**src/rtl/instr_fetch_queue.sv**
```systemverilog
// Prefetching instruction fetch queue: issues sequential word fetches to a
// one-cycle-latency instruction memory and buffers {pc, word} pairs for the core.
module instr_fetch_queue #(
    parameter int          DEPTH    = 4,
    parameter logic [31:0] RESET_PC = 32'h0000_0000
) (
    input  logic                     clock,
    input  logic                     reset_n,
    output logic                     mem_req,
    output logic [31:0]              mem_addr,
    input  logic [31:0]              mem_rdata,
    output logic                     instr_valid,
    input  logic                     instr_ready,
    output logic [31:0]              instr_out,
    output logic [31:0]              instr_pc,
    input  logic                     redirect,
    input  logic [31:0]              redirect_pc,
    output logic [$clog2(DEPTH):0]   occupancy
);

    localparam int PW = $clog2(DEPTH);
    localparam int CW = PW + 1;

    logic [31:0]   r_fetch_pc;
    logic [31:0]   r_req_pc;
    logic          r_inflight;
    logic          r_drop;
    logic [PW-1:0] r_rptr;
    logic [PW-1:0] r_wptr;
    logic [CW-1:0] r_count;
    logic [31:0]   r_fifo_pc   [DEPTH];
    logic [31:0]   r_fifo_word [DEPTH];
    logic          r_valid;
    logic [31:0]   r_out;
    logic [31:0]   r_pc;

    logic          w_credit;
    logic          w_issue;
    logic          w_push;
    logic          w_pop;
    logic [PW-1:0] w_rptr_nxt;
    logic [CW-1:0] w_count_nxt;
    logic [31:0]   w_head_pc;
    logic [31:0]   w_head_word;
    logic [1:0]    w_unused_pc_lsb;

    assign w_unused_pc_lsb = redirect_pc[1:0];

    // Credit counts the outstanding response so a full queue can never overflow.
    assign w_credit    = ({1'b0, r_count} + {{CW{1'b0}}, r_inflight}) < (CW+1)'(DEPTH);
    assign w_issue     = ~redirect & w_credit;
    assign w_push      = r_inflight & ~r_drop & ~redirect;
    assign w_pop       = r_valid & instr_ready & ~redirect;
    assign w_rptr_nxt  = r_rptr + PW'(w_pop);
    assign w_count_nxt = r_count + CW'(w_push) - CW'(w_pop);

    // When the next head is the entry being written this cycle, bypass the array.
    always_comb begin
        w_head_pc   = r_fifo_pc[w_rptr_nxt];
        w_head_word = r_fifo_word[w_rptr_nxt];
        if (w_push && (w_rptr_nxt == r_wptr)) begin
            w_head_pc   = r_req_pc;
            w_head_word = mem_rdata;
        end
    end

    always_ff @(posedge clock or negedge reset_n) begin
        if (!reset_n) begin
            r_fetch_pc <= RESET_PC;
            r_inflight <= 1'b0;
            r_drop     <= 1'b0;
            r_rptr     <= '0;
            r_wptr     <= '0;
            r_count    <= '0;
            r_valid    <= 1'b0;
            r_out      <= '0;
            r_pc       <= '0;
        end else if (redirect) begin
            r_fetch_pc <= {redirect_pc[31:2], 2'b00};
            r_inflight <= 1'b0;
            r_drop     <= r_inflight;
            r_rptr     <= '0;
            r_wptr     <= '0;
            r_count    <= '0;
            r_valid    <= 1'b0;
        end else begin
            r_inflight <= w_issue;
            r_drop     <= 1'b0;
            if (w_issue) begin
                r_fetch_pc <= r_fetch_pc + 32'd4;
            end
            if (w_push) begin
                r_wptr <= r_wptr + PW'(1);
            end
            r_rptr  <= w_rptr_nxt;
            r_count <= w_count_nxt;
            r_valid <= (w_count_nxt != '0);
            if (w_count_nxt != '0) begin
                r_out <= w_head_word;
                r_pc  <= w_head_pc;
            end
        end
    end

    // Datapath storage: only meaningful under the control state above.
    always_ff @(posedge clock) begin
        if (w_issue) begin
            r_req_pc <= r_fetch_pc;
        end
        if (w_push) begin
            r_fifo_pc[r_wptr]   <= r_req_pc;
            r_fifo_word[r_wptr] <= mem_rdata;
        end
    end

    assign mem_req     = reset_n & w_issue;
    assign mem_addr    = r_fetch_pc;
    assign instr_valid = r_valid;
    assign instr_out   = r_out;
    assign instr_pc    = r_pc;
    assign occupancy   = r_count;

endmodule

```
**config.mk**
```make
export PLATFORM = asap7
export DESIGN_NAME = instr_fetch_queue
export DESIGN_NICKNAME = d
export VERILOG_FILES = /design/src/rtl/instr_fetch_queue.sv
export SDC_FILE = /design/constraint.sdc
export NUM_CORES = 1
export LEC_CHECK = 0
export BUFFER_PORTS_ARGS = -buffer_cell BUFx2_ASAP7_75t_R
export CAP_MARGIN = 20
export CORE_AREA = 1 1 22.2 27.6
export CORNER = WC
export DETAILED_ROUTE_END_ITERATION = 8
export DIE_AREA = 0 0 23.2 28.6
export PLACE_DENSITY = 0.67
export SETUP_SLACK_MARGIN = 5.0
export SLEW_MARGIN = 0
export SYNTH_ARGS = -nofsm -noshare
export SYNTH_HDL_FRONTEND = slang
export SYNTH_SLANG_ARGS = --single-unit
```
**constraint.sdc**
```tcl
# times in ps, capacitances in fF
create_clock -name clock -period 960 [get_ports clock]
set_clock_uncertainty 5 [all_clocks]
set_input_delay 192 -clock clock [delete_from_list [all_inputs] [get_ports clock]]
set_output_delay 192 -clock clock [all_outputs]
set_load 0.5 [all_outputs]
```
==> metrics.cfg, run 1 <==
[status]
outcome = complete, no violations

[synth]
synth-seq-cells = 380
synthFlopType = DFFHQNx1
ys_seq_area_share_pct = 46.14
synth.distinct_cells = 41
yosys_warnings = 1
async_reset_ff_share_pct = 26.84
avgSynthCellArea_um2 = 0.1357
syn_area_um2 = 259.5
synthCells = 1912

[clocking]
cts_tree = built
cts_resized = 0
htreeDepth = 1
clockBufferDepth = 3
clkLatencyLatePin_ps = 133
cts_setup_buffers = 0
cts-root-buf = BUFx8
clock-sinks = 380
cts_made_buffers = 21
path_clk_slew_ps = 24
ctsHoldBuffers = 0

[placement]
gp_congestion = 0.5594
place_area_um2 = 274.6
port_buffers = 162
hpwl_um = 3529

[routing]
dr.pass1.iters = 4
wl_um = 5566
dr.first_iter.drc_count = 381
viasPerCell = 7.628
ant_nets = 0
drcViolationCount = 0
wl_per_cell_um = 2.415
vias = 17582

[critical_path]
timing.rr.start = instr_valid
crit_path_start_kind = register
worstSetupPathType = reg -> reg
crit_arrival_ps = 856
cp.required_ps = 1051
r2r_cells = 13
critPathMaxFanout = 24
end_kind = register
reg2reg_to = instr_out[29]
r2r_setup_slack_ps = 195

[power]
vdd_drop_max_v = 0.002425
power.share.sequential_pct = 47.9
p_switching_uw = 541.7
combPwrFrac_pct = 36.6
internal_power_mw = 1.099
p_leak_nw = 3147
power_frac_clock_pct = 15.6
power_density_nw_per_um2 = 5813
p_sw_share_pct = 32.95

[sta]
fin_crit_sh_pct = 79.64
period_minus_slack_ps = 764.6
rsz0062_at_grt = false
slew_violations = 0
fmax_ghz = 1.308
maxSlewHeadroom_pct = 2.944
tns_ps = 0
hold_viol = 0
setup_viol = 0
tightest_slew_ps = 310.6

[grt]
track_usage_pct = 9.915
grt_start_max_net_pins = 94
grt_overflow_total = 0
grt_pass1_wl_um = 8629
first_global_vias = 16318

[cells_and_area]
area_growth_pct = 8.956
fin_area_um2 = 282.8
drive_gt1_share_pct = 26.74
diodes = 0
finalNetCount = 2163

[die]
die_h_um = 28.60
die_w_um = 23.20
row_count = 98
fp.dieArea_um2 = 663.5
core_area_um2 = 560.1
start_util_pct = 46.33
ios = 169

[hold_path]
min_to = r_fifo_pc[2][23]
hp-start = r_fifo_pc[2][23]
whs_path_depth = 1
worstHoldPathType = reg -> reg

[job]
drv_cap = 0

-- metrics by stage --
stage | total power [mW] | worst slack, ps | hold WS [ps] | instances | utilization (%)
finish | 1.644 | 195.4 | 71.23 | 2305 | 50.48
global route | 1.702 | 171.5 | 67.41 | 2305 | 50.48
CTS | 1.649 | 199.7 | 71.68 | 2305 | 50.48
detailed placement | 1.400 | 115.0 | 71.64 | 2267 | 49.03
global placement | 1.389 | 120.7 | 70.95 | 2267 | 49.03
floorplan | 1.280 | 200.5 | 69.21 | 2016 | -
-- cells by family (layout without fill, tap and decap cells) --
logic type      count (synthesis)  after routing  share of synthesized area (%)
buf+inv                       302            395                          6.882
simple gates                  547            547                          18.69
flops                         380            380                          46.14
other cells                     2            106                        0.03371
fa+ha+maj                       1              1                        0.07866
xor+xnor                        6              6                         0.3708
compound gates                674            674                          27.80
-- area by class of cell --
| class | instances | area [um^2] |
|---|---|---|
| clock inverters | 9 | 0.8019 |
| well taps | 196 | 5.715 |
| flip-flops and latches | 380 | 119.7 |
| multi-input cells | 1228 | 121.8 |
| clock buffers | 29 | 7.319 |
| fillers | 2836 | 277.4 |
| tie cells | 106 | 4.636 |
| repair buffers | 204 | 15.94 |
| inverters | 153 | 6.765 |
-- cell usage after synthesis (2+ instances only) --
master         n  area [um^2]
BUFx6f         2       0.2916
OR2x2         42        3.674
OAI22x1       63        9.185
AO32x1        17        1.983
DFFASRHQNx1  102        38.67
AO21x1       295        25.81
AO22x1         2       0.2624
AND4x1         2       0.2041
BUFx3          7       0.6124
INVx1        152        6.648
NOR2x1       142        12.42
AOI21x1      125        14.58
AO222x2        4       0.6998
BUFx2        139        10.13
XOR2x2         2       0.3208
OR2x4          4       0.4666
OR3x1         17        1.487
AOI211x1       2       0.3499
AND3x1        72        6.299
NAND2x1       90        7.873
AND2x2       163        14.26
OAI21x1       65        7.582
DFFHQNx1     278        81.06
OR4x2          2       0.2333
OR4x1          5       0.5103
AO221x1        5       0.7290
OA211x2       64        7.465
OR5x1          4       0.4666
XNOR2x2        4       0.6415
OA21x2        29        2.960
NAND3x1        2       0.3208
-- power by group through the flow --
stage | Sequential [mW] | Combinational (mW) | Clock [mW]
after floorplan | 0.775 | 0.506 | 0
after global placement | 0.796 | 0.593 | 0
after detailed placement | 0.799 | 0.601 | 0
after CTS | 0.787 | 0.604 | 0.258
after global routing | 0.798 | 0.635 | 0.269
final | 0.787 | 0.601 | 0.256
-- placed cells by master, fill, tap and decap left out, types with 5 or more instances in the layout --
master,instances
OA21x2,29
INVx1,150
OAI21x1,65
OR3x1,17
AND3x1,72
DFFASRHQNx1,102
BUFx16f,18
BUFx6f,8
BUFx5,10
BUFx2,187
NAND2x1,90
AO221x1,5
AO21x1,294
AND2x2,163
OR2x2,42
OAI22x1,63
DFFHQNx1,278
OR4x1,5
AOI21x1,125
AO32x1,17
NOR2x1,142
OA211x2,64
INVx3,6
TIEHIx1,102
-- layer usage --
metal,global-route usage [%],wire (um),part of all wire (%),up-vias
M1,-,-,-,6690
M2,24.33,2183,39,9824
M3,20.19,2699,48,962
M4,2.218,558,10,106
M5,1.678,126,2.3,0
M6,0,0,0,0
M7,0,0,0,-
-- registers in the layout (all words and copies together), names as in the netlist --
signal       count
r_drop           1
r_inflight       1
r_rptr           2
r_fifo_pc      120
r_wptr           2
occupancy        3
instr_valid      1
mem_addr        30
r_req_pc        30
instr_pc        30
r_fifo_word    128
instr_out       32
-- worst max-delay path by stage --
stage	start	end	slack, ps	cells after the start
global route	instr_valid	instr_out[8]	172	13
CTS	instr_valid	instr_out[30]	200	13
floorplan	instr_ready	instr_out[0]	200	14
global placement	instr_ready	instr_out[30]	121	14
detailed placement	instr_ready	instr_out[30]	115	14
finish	instr_valid	instr_out[29]	195	13
-- worst max-delay path, cell delays in order (launching register included) --
cell and delay [ps]:
DFFASRHQNx1 107, INVx1 53, OA211x2 64, NOR2x1 28, OR2x2 44, FAx1 37, XNOR2x2 65, XNOR2x2 39
OR2x2 37, AND3x1 37, INVx4 61, BUFx3 85, OAI21x1 33, OAI22x1 26
Power figures use the tool's default switching activity.
==> run 2, diff against run 1 <==
Clock period 960 ps to 730 ps, I/O delays scaled along.
==> run 2 against run 1 <==
  * Sequential power rose by 31%
  * Cell area grew 1.0%
  * First-iteration DRC count increased by 4.2%
  * Combinational power up 33%
  * Highest routed layer unchanged
  * Critical path depth unchanged
  * Clock power is 41% higher
  * Largest power group unchanged
  * Total power increased by 33%
==> metrics.cfg, run 2 (same netlist as run 1, synthesis figures left out) <==
[power]
p_leak_nw = 3210  ; +2.0%
p_sw_share_pct = 32.77  ; -0.19 points
power_frac_clock_pct = 16.4  ; +0.8 points
power.share.sequential_pct = 47.2  ; -0.7 points
vdd_drop_max_v = 0.003619  ; +49%
p_switching_uw = 718.5  ; +33%
combPwrFrac_pct = 36.4  ; -0.2 points
p_total_mw = 2.193  ; +33%
internal_power_mw = 1.471  ; +34%
power_density_nw_per_um2 = 7678  ; +32%

[critical_path]
r2r_setup_slack_ps = 23  ; -172 ps
timing.rr.start = r_inflight
reg2reg_to = instr_out[14]
crit_path_start_kind = register
cp.required_ps = 816  ; -236 ps
critPathMaxFanout = 20  ; -17%
r2r_cells = 13  ; unchanged
slowest_delay_ps = 116  ; +9 ps
worstSetupPathType = reg -> reg
crit_arrival_ps = 792  ; -63 ps
crit_chain = INVx1, OA211x2, NOR2x1, OR2x2, FAx1, XNOR2x2, XNOR2x2, OR2x2, AND3x1, INVx4, BUFx10, OAI21x1, OAI22x1
cp_slowest_cell = DFFASRHQNx1
end_kind = register

[sta]
slew_violations = 0  ; unchanged
rsz0062_at_grt = false
fin_crit_sh_pct = 96.82  ; +17 points
tightest_slew_ps = 262.7  ; -47.90 ps
tns_ps = 0  ; unchanged
hold_viol = 0  ; unchanged
setup_viol = 0  ; unchanged
fmax_ghz = 1.415  ; +8.2%
period_minus_slack_ps = 706.8  ; -57.74 ps
maxSlewHeadroom_pct = 17.91  ; +15 points

[routing]
wl_um = 5588  ; +0.40%
vias = 17802  ; +1.3%
dr.first_iter.drc_count = 397  ; +4.2%
drcViolationCount = 0  ; unchanged
viasPerCell = 7.663  ; +0.47%
wl_per_cell_um = 2.406  ; -0.38%
ant_nets = 0  ; unchanged
dr.pass1.iters = 4  ; unchanged

[status]
outcome = complete, no violations

[clocking]
cts_tree = built
cts-root-buf = BUFx8
cts_made_buffers = 22  ; +4.8%
clockBufferDepth = 3  ; unchanged
htreeDepth = 1  ; unchanged
cts_setup_buffers = 0  ; unchanged
clock-sinks = 380  ; unchanged
path_clk_slew_ps = 24  ; about the same
clkLatencyLatePin_ps = 134  ; about the same

[cells_and_area]
fin_util_pct = 50.98  ; +0.50 points
fin_area_um2 = 285.6  ; +1.0%
regMostFlops = r_fifo_word
stdcell_count = 2323  ; +0.78%
area_growth_pct = 10.04
diodes = 0  ; unchanged
largest_reg_flops = 128  ; unchanged
fillerInstances = 2879  ; +1.5%
drive_gt1_share_pct = 27.36  ; +0.62 points
final_cell_mix = AO21x1, DFFHQNx1, BUFx2
finalNetCount = 2180  ; +0.79%
final_common_cell = AO21x1

[placement]
place_area_um2 = 276.3  ; +0.60%
hpwl_um = 3594  ; +1.8%
port_buffers = 162  ; unchanged
gp_congestion = 0.5636  ; +0.75%
placed_cells_incl_taps = 2283  ; +0.71%

[die]
die_w_um = 23.20  ; unchanged
ios = 169  ; unchanged
start_util_pct = 46.33  ; unchanged
row_count = 98  ; unchanged
fp.dieArea_um2 = 663.5  ; unchanged
core_area_um2 = 560.1  ; unchanged
die_h_um = 28.60  ; unchanged

[grt]
first_global_vias = 16415  ; +0.59%
grt_start_max_net_pins = 70  ; -26%
track_usage_pct = 9.967  ; +0.052 points
grt_overflow_total = 0  ; unchanged
grt_pass1_wl_um = 8693  ; +0.74%

[job]
drv_cap = 0  ; unchanged

[hold_path]
worstHoldPathType = in -> async

==> run 2: changes by cell type in the layout (fill, tap and decap cells not counted), sizes merged <==
cell     change
INV          -4
BUF         +21
CKINVDC      +1
==> run 2: worst max-delay path: cells and delay by family, from the launching register on <==
| family | cells | cell delay [ps] |
|---|---|---|
| XOR/XNOR | 2 | 105 |
| AO/OA/AOI/OAI | 3 | 100 |
| flip-flops | 1 | 116 |
| buffers and inverters | 3 | 150 |
| adder cells (fa/ha/maj) | 1 | 36 |
| AND/OR/NAND/NOR | 4 | 138 |
==> run 2: layout make-up <==
| cell class | instances | area (um^2) | share of cell area [%] |
|---|---|---|---|
| clock buffer | 34 | 8.384 | 2.936 |
| clock inverter | 6 | 0.8165 | 0.2859 |
| inverter | 153 | 6.765 | 2.369 |
| multi-input combinational | 1228 | 121.8 | 42.67 |
| sequential | 380 | 119.7 | 41.93 |
| tap | 196 | 5.715 | 2.001 |
| tie | 106 | 4.636 | 1.624 |
| timing repair buffer | 220 | 17.67 | 6.188 |
==> run 2: per-stage QoR <==
step,setup WS (ps),hold slack [ps]
final,23.18,16.54
after global routing,7.687,10.82
after CTS,24.16,16.96
after detailed placement,-11.56,71.94
after global placement,-8.206,70.96
after floorplan,16.47,69.21
==> run 2: worst max-delay path by stage <==
stage | start | endpoint | cells past startpoint
finish | r_inflight | instr_out[14] | 13
detailed placement | instr_ready | instr_out[5] | 14
floorplan | instr_ready | instr_out[0] | 14
global placement | instr_ready | instr_out[4] | 14
CTS | r_inflight | instr_out[5] | 13
global route | r_inflight | instr_out[24] | 13
==> run 2: metal layers <==
layer | global-route usage [%] | up-vias | wire [um]
M7 | 0 | - | 0
M6 | 0 | 0 | 0
M5 | 1.636 | 0 | 118
M4 | 2.048 | 97 | 543
M3 | 20.46 | 997 | 2715
M2 | 24.45 | 9984 | 2211
M1 | - | 6724 | -
==> run 2: timing repair <==
action / CTS / global route
gates resized for setup: 0 / 2
hold buffers: 0 / 0
endpoints found under the setup margin: 0 / 8
==> run 2: power by group through the flow <==
stage	Sequential, mW	Clock [mW]	Combinational (mW)
global route	1.05	0.378	0.841
detailed placement	1.05	0	0.797
floorplan	1.02	0	0.664
CTS	1.04	0.364	0.800
finish	1.03	0.360	0.798
global placement	1.05	0	0.786
==> run 3, diff against run 2 <==
Settings changed: CORE_AREA 1 1 22.2 27.6 to 1 1 28.3 21.7, CTS_BUF_LIST set to BUFx16f_ASAP7_75t_R, DIE_AREA 0 0 23.2 28.6 to 0 0 29.3 22.7.
==> run 3 against run 2 <==
  * Total power is 0.58% lower
  * Routed wire length is 1.2% higher
  * Sequential share of layout area is 0.15 points higher
  * Core utilization is 0.13 points lower
  * Clock-buffer cell count is 11 lower
  * Cell area is 0.35% lower
  * Global-route usage is 0.13 points higher
  * Sequential power hardly changed
  * Critical endpoint is now instr_out[3]
  * Largest power group unchanged
==> metrics.cfg, run 3 (same netlist as run 1, synthesis figures left out) <==
[status]
outcome = complete, no violations

[critical_path]
worstSetupPathType = reg -> reg
crit_chain = INVx1, OA211x2, NOR2x1, OR2x2, FAx1, XNOR2x2, XNOR2x2, OR2x2, AND3x1, INVx4, BUFx5, OAI21x1, OAI22x1
cp_num_buf_inv = 3  ; unchanged
critPathMaxFanout = 13  ; -35%
cp_slowest_cell = DFFASRHQNx1
crit_path_start_kind = register
cp.required_ps = 788  ; -28 ps
end_kind = register
crit_arrival_ps = 761  ; -31 ps
path_delay_family = simple AND/OR/NAND/NOR gates
slowest_delay_ps = 105  ; -11 ps

[placement]
gp_congestion = 0.5523  ; -2.0%
hpwl_um = 3636  ; +1.2%
pre_cts_ws_ps = -9.691  ; +1.870 ps
port_buffers = 162  ; unchanged

[sta]
fin_crit_sh_pct = 96.36  ; -0.47 points
layout_setup_ws_ps = 26.59  ; +3.406 ps
rsz0062_at_grt = false
period_minus_slack_ps = 703.4  ; -3.406 ps
setup_viol = 0  ; unchanged
hold_viol = 0  ; unchanged
fin_hold_ws_ps = 47.57  ; +31.03 ps
tightest_slew_ps = 258.8  ; -3.894 ps
slew_violations = 0  ; unchanged
maxSlewHeadroom_pct = 19.13  ; +1.2 points
fmax_ghz = 1.422  ; +0.48%

[routing]
wl_per_cell_um = 2.445  ; +1.7%
dr.pass1.iters = 4  ; unchanged
drcViolationCount = 0  ; unchanged
viasPerCell = 7.690  ; +0.35%
wl_um = 5656  ; +1.2%
dr.first_iter.drc_count = 303  ; -24%
vias = 17788  ; -0.079%
ant_nets = 0  ; unchanged

[die]
die_w_um = 29.30  ; +26%
fp.dieArea_um2 = 665.1  ; +0.24%
core_area_um2 = 559.6  ; about the same
ios = 169  ; unchanged
row_count = 76  ; -22%
start_util_pct = 46.38  ; about the same
die_h_um = 22.70  ; -21%

[cells_and_area]
largest_reg_flops = 128  ; unchanged
fin_util_pct = 50.85  ; -0.13 points
regMostFlops = r_fifo_word
final_cell_mix = AO21x1, DFFHQNx1, BUFx2
finalNetCount = 2176  ; -0.18%
final_common_cell = AO21x1
drive_gt1_share_pct = 26.96  ; -0.41 points
area_growth_pct = 9.658
diodes = 0  ; unchanged

[clocking]
cts_made_buffers = 22  ; unchanged
cts_tree = built
path_clk_slew_ps = 22  ; -2 ps
htreeDepth = 1  ; unchanged
cts-root-buf = BUFx16f
clkLatencyLatePin_ps = 105  ; -29 ps
clock-sinks = 380  ; unchanged
clockBufferDepth = 3  ; unchanged

[grt]
use_m2_pct = 26.07  ; +1.6 points
use_m4_pct = 1.832  ; -0.22 points
grt_start_max_net_pins = 80  ; +14%
grt_pass1_wl_um = 8740  ; +0.54%
first_global_vias = 16442  ; +0.16%
grt_overflow_total = 0  ; unchanged
track_usage_pct = 10.10  ; +0.13 points
top_usage_layer = M2
m3_usage_pct = 19.81  ; -0.65 points

[power]
p_leak_nw = 3196  ; -0.46%
power_density_nw_per_um2 = 7661  ; -0.23%
vdd_drop_max_v = 0.003222  ; -11%

[hold_path]
worstHoldPathType = in -> async

[job]
drv_cap = 0  ; unchanged

[run 3: cell count changes in the layout (fill, tap and decap cells not counted), sizes merged]
| cell | change |
|---|---|
| BUF | -15 |
| INV | +10 |
[run 3: metal layers]
metal,vias up,routed length [um]
M1,6715,-
M4,172,520
M2,9908,2340
M6,0,0
M5,0,153
M3,993,2642
M7,-,0
[run 3: final cells by class]
type                       instances  area [um^2]
clock buffer                      23        7.377
clock inverter                    16        1.356
fill                            2862        275.0
inverter                         153        6.765
multi-input combinational       1228        121.8
sequential                       380        119.7
tap                              191        5.570
tie                              106        4.636
timing repair buffer             216        17.29
[run 3: worst reg2reg max path: stages, from the launching register on]
cell and delay [ps]:
DFFASRHQNx1 105, INVx1 37, OA211x2 58, NOR2x1 27, OR2x2 44, FAx1 37, XNOR2x2 66, XNOR2x2 40
OR2x2 38, AND3x1 38, INVx4 36, BUFx5 71, OAI21x1 36, OAI22x1 26
[run 3: where the power goes]
group / internal [mW] / switching (mW) / leakage [nW]
sequential: 0.857 / 0.178 / 1140
combinational: 0.423 / 0.371 / 1880
clock: 0.176 / 0.171 / 179
total: 1.46 / 0.720 / 3200
[run 3: worst paths after layout]
kind	start	end	slack [ps]	cells after the start
worst max-delay path	r_drop	instr_out[3]	27	13
worst min-delay path	reset_n	mem_addr[17]	48	1
worst max register to register	r_drop	instr_out[3]	27	13
worst min register to register	r_fifo_pc[3][31]	r_fifo_pc[3][31]	71	1
max in group asynchronous	reset_n	instr_pc[24]	496	2
min in group clock	r_fifo_pc[3][31]	r_fifo_pc[3][31]	71	1
[run 3: stage by stage]
step	setup TNS (ps)	total power [mW]	area, um^2	std cells
finish	0	2.180	284.6	2313
global route	0	2.259	284.6	2313
CTS	0	2.187	284.5	2312
detailed placement	-45.89	1.849	275.8	2273
global placement	0	1.835	275.8	2273
floorplan	0	1.683	264.1	2016
[run 3: what timing repair did]
item | in CTS | in global routing
setup buffers | 0 | 1
hold buffers | 0 | 0
gates resized for setup | 0 | 1
endpoints found under the setup margin | 0 | 6
